<file path="config.mk">
export PLATFORM = asap7
export DESIGN_NAME = regfile_scoreboard
export DESIGN_NICKNAME = d
export VERILOG_FILES = /design/src/rtl/regfile_scoreboard.sv
export SDC_FILE = /design/constraint.sdc
export NUM_CORES = 2
export LEC_CHECK = 0
export ABC_AREA = 1
export BUFFER_PORTS_ARGS = -buffer_cell BUFx2_ASAP7_75t_R
export CAP_MARGIN = 20
export CORE_UTILIZATION = 60
export CORNER = WC
export CTS_CLUSTER_DIAMETER = 40
export DETAILED_ROUTE_END_ITERATION = 8
export PLACE_DENSITY = 0.83
export SETUP_SLACK_MARGIN = 2.0
export SLEW_MARGIN = 30
export SYNTH_ARGS = -nofsm -noshare
export SYNTH_HDL_FRONTEND = slang
export SYNTH_SLANG_ARGS = --single-unit
</file>
<file path="constraint.sdc">
# times in ps, capacitances in fF
create_clock -name clk -period 17700 [get_ports clk]
set_input_delay 2655 -clock clk [delete_from_list [all_inputs] [get_ports clk]]
set_output_delay 2655 -clock clk [all_outputs]
set_load 5 [all_outputs]
</file>
<file path="src/rtl/regfile_scoreboard.sv">
// General-purpose register file with write bypass, hardwired r0,
// per-register pending-write scoreboard and a registered write trace.
module regfile_scoreboard #(
    parameter int unsigned DATA_W = 32,
    parameter int unsigned ADDR_W = 5,
    parameter int unsigned NUM_RD = 2,
    parameter int unsigned PEND_W = 2,
    parameter bit          BYPASS = 1'b1
) (
    input  logic                     clk,
    input  logic                     reset,
    input  logic [NUM_RD*ADDR_W-1:0] rd_addr_i,
    output logic [NUM_RD*DATA_W-1:0] rd_data_o,
    output logic [NUM_RD-1:0]        rd_busy_o,
    input  logic                     iss_valid_i,
    input  logic [ADDR_W-1:0]        iss_addr_i,
    output logic                     iss_ready_o,
    input  logic                     wr_en_i,
    input  logic [ADDR_W-1:0]        wr_addr_i,
    input  logic [DATA_W-1:0]        wr_data_i,
    input  logic                     wr_retire_i,
    output logic                     trace_valid_o,
    output logic [ADDR_W-1:0]        trace_addr_o,
    output logic [DATA_W-1:0]        trace_data_o
);

    localparam int unsigned NREGS = 2 ** ADDR_W;

    typedef logic [PEND_W-1:0] cnt_t;

    logic [DATA_W-1:0] regs_q [NREGS];
    cnt_t              cnt_q  [NREGS];
    cnt_t              cnt_d  [NREGS];

    logic              wr_ok;
    logic              inc_ok;
    logic              dec_ok;
    logic [NREGS-1:0]  inc_v;
    logic [NREGS-1:0]  dec_v;

    logic              trace_valid_q;
    logic [ADDR_W-1:0] trace_addr_q;
    logic [DATA_W-1:0] trace_data_q;

    // r0 is never a real destination: no write, no retire, no pending state
    assign wr_ok  = wr_en_i && (wr_addr_i != '0);
    assign dec_ok = wr_ok && wr_retire_i;

    assign iss_ready_o = (iss_addr_i == '0)
                      || (cnt_q[iss_addr_i] != '1)
                      || (dec_ok && (wr_addr_i == iss_addr_i));

    assign inc_ok = iss_valid_i && iss_ready_o && (iss_addr_i != '0);

    assign inc_v = inc_ok ? (NREGS'(1) << iss_addr_i) : '0;
    assign dec_v = dec_ok ? (NREGS'(1) << wr_addr_i) : '0;

    always_comb begin
        for (int r = 0; r < NREGS; r++) begin
            cnt_d[r] = cnt_q[r];
            if (inc_v[r] && !dec_v[r]) begin
                cnt_d[r] = cnt_q[r] + 1'b1;
            end else if (dec_v[r] && !inc_v[r] && (cnt_q[r] != '0)) begin
                cnt_d[r] = cnt_q[r] - 1'b1;
            end
        end
    end

    for (genvar i = 0; i < NUM_RD; i++) begin : g_rd
        logic [ADDR_W-1:0] a;
        logic              byp;
        logic              clr;

        assign a   = rd_addr_i[i*ADDR_W +: ADDR_W];
        assign byp = BYPASS && wr_ok && (wr_addr_i == a);
        // a producer retiring this cycle frees the reader early
        assign clr = BYPASS && dec_v[a] && !inc_v[a]
                  && (cnt_q[a] == cnt_t'(1));

        assign rd_data_o[i*DATA_W +: DATA_W] =
            (a == '0) ? '0 : (byp ? wr_data_i : regs_q[a]);
        assign rd_busy_o[i] = (cnt_q[a] != '0) && !clr;
    end

    always_ff @(posedge clk or posedge reset) begin
        if (reset) begin
            for (int r = 0; r < NREGS; r++) begin
                regs_q[r] <= '0;
                cnt_q[r]  <= '0;
            end
            trace_valid_q <= 1'b0;
            trace_addr_q  <= '0;
            trace_data_q  <= '0;
        end else begin
            if (wr_ok) begin
                regs_q[wr_addr_i] <= wr_data_i;
                trace_addr_q      <= wr_addr_i;
                trace_data_q      <= wr_data_i;
            end
            for (int r = 0; r < NREGS; r++) begin
                cnt_q[r] <= cnt_d[r];
            end
            trace_valid_q <= wr_ok;
        end
    end

    assign trace_valid_o = trace_valid_q;
    assign trace_addr_o  = trace_addr_q;
    assign trace_data_o  = trace_data_q;

`ifndef SYNTHESIS
    // retiring a register with no outstanding producer is a protocol error
    always_ff @(posedge clk) begin
        if (!reset) begin
            assert (!(dec_ok && (cnt_q[wr_addr_i] == '0)));
        end
    end
`endif

endmodule

</file>
==> flow_metrics.py <==
metrics = {
    "outcome": {
        "status": "complete, no violations",
    },
    "routing": {
        "wl_m2_um": 8090,
        "drc": 0,
        "first_pass_iters": 7,
        "drt_iter0_drc": 3340,
        "viasPerCell": 9.69,
        "m3_wirelength_um": 16800,
        "wirelength_um": 36400,
        "dr_total_vias": 90200,
        "dr_wl_m4_um": 9280,
        "detail-route-antenna-nets": 0,
        "wl_per_cell_um": 3.90,
    },
    "power": {
        "seq_power_share": 0.418,
        "finalPower_mw": 0.188,
        "p_clk_frac": 0.241,
        "power.density_nw_per_um2": 169,
        "p_leak_nw": 10500,
        "sw_frac_of_total": 0.328,
        "ir_worst_vdd_mv": 0.107,
        "p_switching_mw": 0.0618,
        "comb_power_share": 0.341,
        "cellInternalPower_mw": 0.116,
    },
    "timing": {
        "worst_pin_slew_ps": 263,
        "slew_headroom": 0.179,
        "final.period_utilization": 0.351,
        "finalSetupViolCount": 0,
        "finClkSkew_ps": 10.3,
        "final.min_clock_period_ps": 6204,
        "fmax_ghz": 0.161,
        "totalNegativeSetupSlack_ps": 0,
        "hold_viol_final": 0,
        "slew_violations": 0,
        "rsz0062_at_grt": "false",
    },
    "placed_design": {
        "gp_congestion": 0.645,
        "hpwlAfterDp_um": 22100,
        "port_buffers": 161,
        "place_inst": 9142,
    },
    "layout": {
        "antennaDiodeCount": 0,
        "stdcell_count": 9314,
        "layout_commonest_cell": "AO21x1",
        "drive_gt1_frac": 0.182,
        "final_util": 0.651,
        "area_growth_syn_to_layout_pct": 7.76,
        "final_nets": 8939,
        "final_cell_mix": "1,853 x AO21x1, 1,092 x DFFASRHQNx1, 1,092 x TIEHIx1, 826 x NOR2x1, 787 x INVx1",
    },
    "clock_tree": {
        "cts_buffer_depth": 3,
        "numCtsBuffers": 61,
        "cts_root_buffer": "BUFx8",
        "clock_sinks": 1092,
        "holdBufCountCts": 0,
        "cts_max_level": 2,
        "cts_tree": "built",
        "ctsResizeCount": 0,
        "clk_latency_ps": 181,
        "clkSlewWorstSetupHoldPaths_ps": 25,
        "cts_setup_buffers": 0,
    },
    "floorplan": {
        "die_h_um": 43.6,
        "core.rowCount": 153,
        "ios": 162,
        "die_w_um": 43.6,
        "core_area_um2": 1720,
        "die_area_um2": 1900,
        "start_util": 0.605,
    },
    "global_route": {
        "grt_pass1_wl_um": 50200,
        "grt_pass1_vias": 75900,
        "overflow": 0,
        "track_usage": 0.220,
        "grt_max_degree": 86,
    },
    "critical_path": {
        "cpPeakStageDelay_ps": 149,
        "crit_slowest_cell": "BUFx2",
        "crit_start": "rd_addr_i[1]",
        "worstPathRequired_ps": 15045,
        "reg2reg_from": "cnt_q[10]",
        "worstPathArrival_ps": 3549,
        "reg2reg_setup_slack_ps": 16972,
        "end_kind": "output port",
        "startpoint_type": "input port",
        "cp_cell_sequence": "BUFx5 > NOR2x1 > BUFx5 > BUFx6f > BUFx2 > AO221x1 > OA21x2 > AO22x1 > AND2x2 > AO21x1 > AO21x1 > BUFx2",
        "worstPathMaxFanout": 81,
        "critPathKind": "input port to output port",
        "reg2reg_depth": 16,
        "reg2reg_to": "cnt_q[41]",
    },
    "yosys": {
        "yosys_warnings": 1,
        "yosysUniqueCellTypes": 38,
        "synth_flop_cell": "DFFASRHQNx1",
        "ys_ff_latch": 1092,
        "yosysSeqAreaShare": 0.399,
        "async_flop_share": 1.00,
        "syn_area_um2": 1040,
        "syn_inst": 8107,
        "syn_avg_cell_area_um2": 0.128,
    },
    "min_path": {
        "hold_depth": 1,
        "hold_class": "register to register",
        "min_from": "cnt_q[61]",
        "min_to": "cnt_q[61]",
    },
    "job": {
        "maxCapViolCount": 0,
    },
}
[cells in the mapped netlist (46+ instances only)]
library cell / count / area [um^2]
NAND2x1: 297 / 26.0
OAI21x1: 142 / 16.6
AO221x1: 243 / 35.4
OR3x1: 96 / 8.40
BUFx2: 815 / 59.4
NOR2x1: 826 / 72.3
AND3x1: 503 / 44.0
OA211x2: 153 / 17.8
INVx1: 823 / 36.0
AOI221x1: 46 / 9.39
AND2x2: 85 / 7.44
AO32x1: 88 / 10.3
AOI21x1: 125 / 14.6
AO21x1: 1853 / 162
XOR2x2: 52 / 8.34
DFFASRHQNx1: 1092 / 414
OA21x2: 687 / 70.1
[kinds of logic (layout without fill, tap and decap cells)]
kind of cell	count (synthesis)	after routing	share of synthesized area
AOI/OAI and AO/OA	3450	3450	0.340
xor gates and xnor gates	67	67	0.0104
buffers and inverters	1654	1387	0.0937
DFF	1092	1092	0.399
other	1	1092	0.0000422
and+or+nand+nor	1843	1843	0.157
[layout make-up]
cell class                      instances  area [um^2]
Inverter                              826         37.2
Tie cell                             1092         47.8
Clock inverter                         11         1.85
Fill cell                            8492          598
Timing Repair Buffer                  449         54.8
Sequential cell                      1092          414
Clock buffer                          101         24.9
Multi-Input combinational cell       5360          526
Tap cell                              383         11.2
[how the worst max path moves through the flow]
stage / endpoint / slack [ps] / depth (start not counted)
floorplan: cnt_q[0] / 9646 / 1
global placement: rd_busy_o[1] / 11496 / 19
detailed placement: rd_busy_o[1] / 11490 / 19
CTS: rd_busy_o[1] / 11490 / 19
global route: rd_data_o[5] / 11499 / 12
finish: rd_data_o[5] / 11496 / 12
[flip-flops by register name, summed over array words and instances (netlist names)]
signal	count
trace_addr_o	5
trace_valid_o	1
trace_data_o	32
regs_q	992
cnt_q	62
[metrics by stage]
stage	cell area (um^2)	setup WS, ps	hold WS (ps)
after detailed placement	1080	11490	89.2
final	1120	11496	91.0
after floorplan	1080	9646	84.1
after global routing	1120	11499	92.4
after global placement	1070	11496	88.5
after CTS	1100	11490	90.1
[power groups by stage]
stage	Sequential [mW]	Combinational (mW)	Clock, mW
floorplan	0.0804	0.0548	0
global placement	0.0791	0.0599	0
detailed placement	0.0794	0.0612	0
CTS	0.0785	0.0616	0.0446
global route	0.0793	0.0657	0.0464
finish	0.0787	0.0642	0.0454
[worst max-delay path: cells and delay by family]
| family | cells | cell delay, ps |
|---|---|---|
| compound gates | 5 | 224 |
| buf+inv | 5 | 503 |
| simple gates | 2 | 91 |
[metal layers]
| metal | part of all wire | up-vias | track usage |
|---|---|---|---|
| M1 | - | 28300 | - |
| M2 | 0.22 | 46600 | 0.461 |
| M3 | 0.46 | 13300 | 0.436 |
| M4 | 0.26 | 1890 | 0.126 |
| M5 | 0.055 | 160 | 0.0666 |
| M6 | 0.0055 | 12 | 0.00223 |
| M7 | 0.00063 | - | 0.000930 |
No activity file was read; power rests on OpenSTA's default activity.
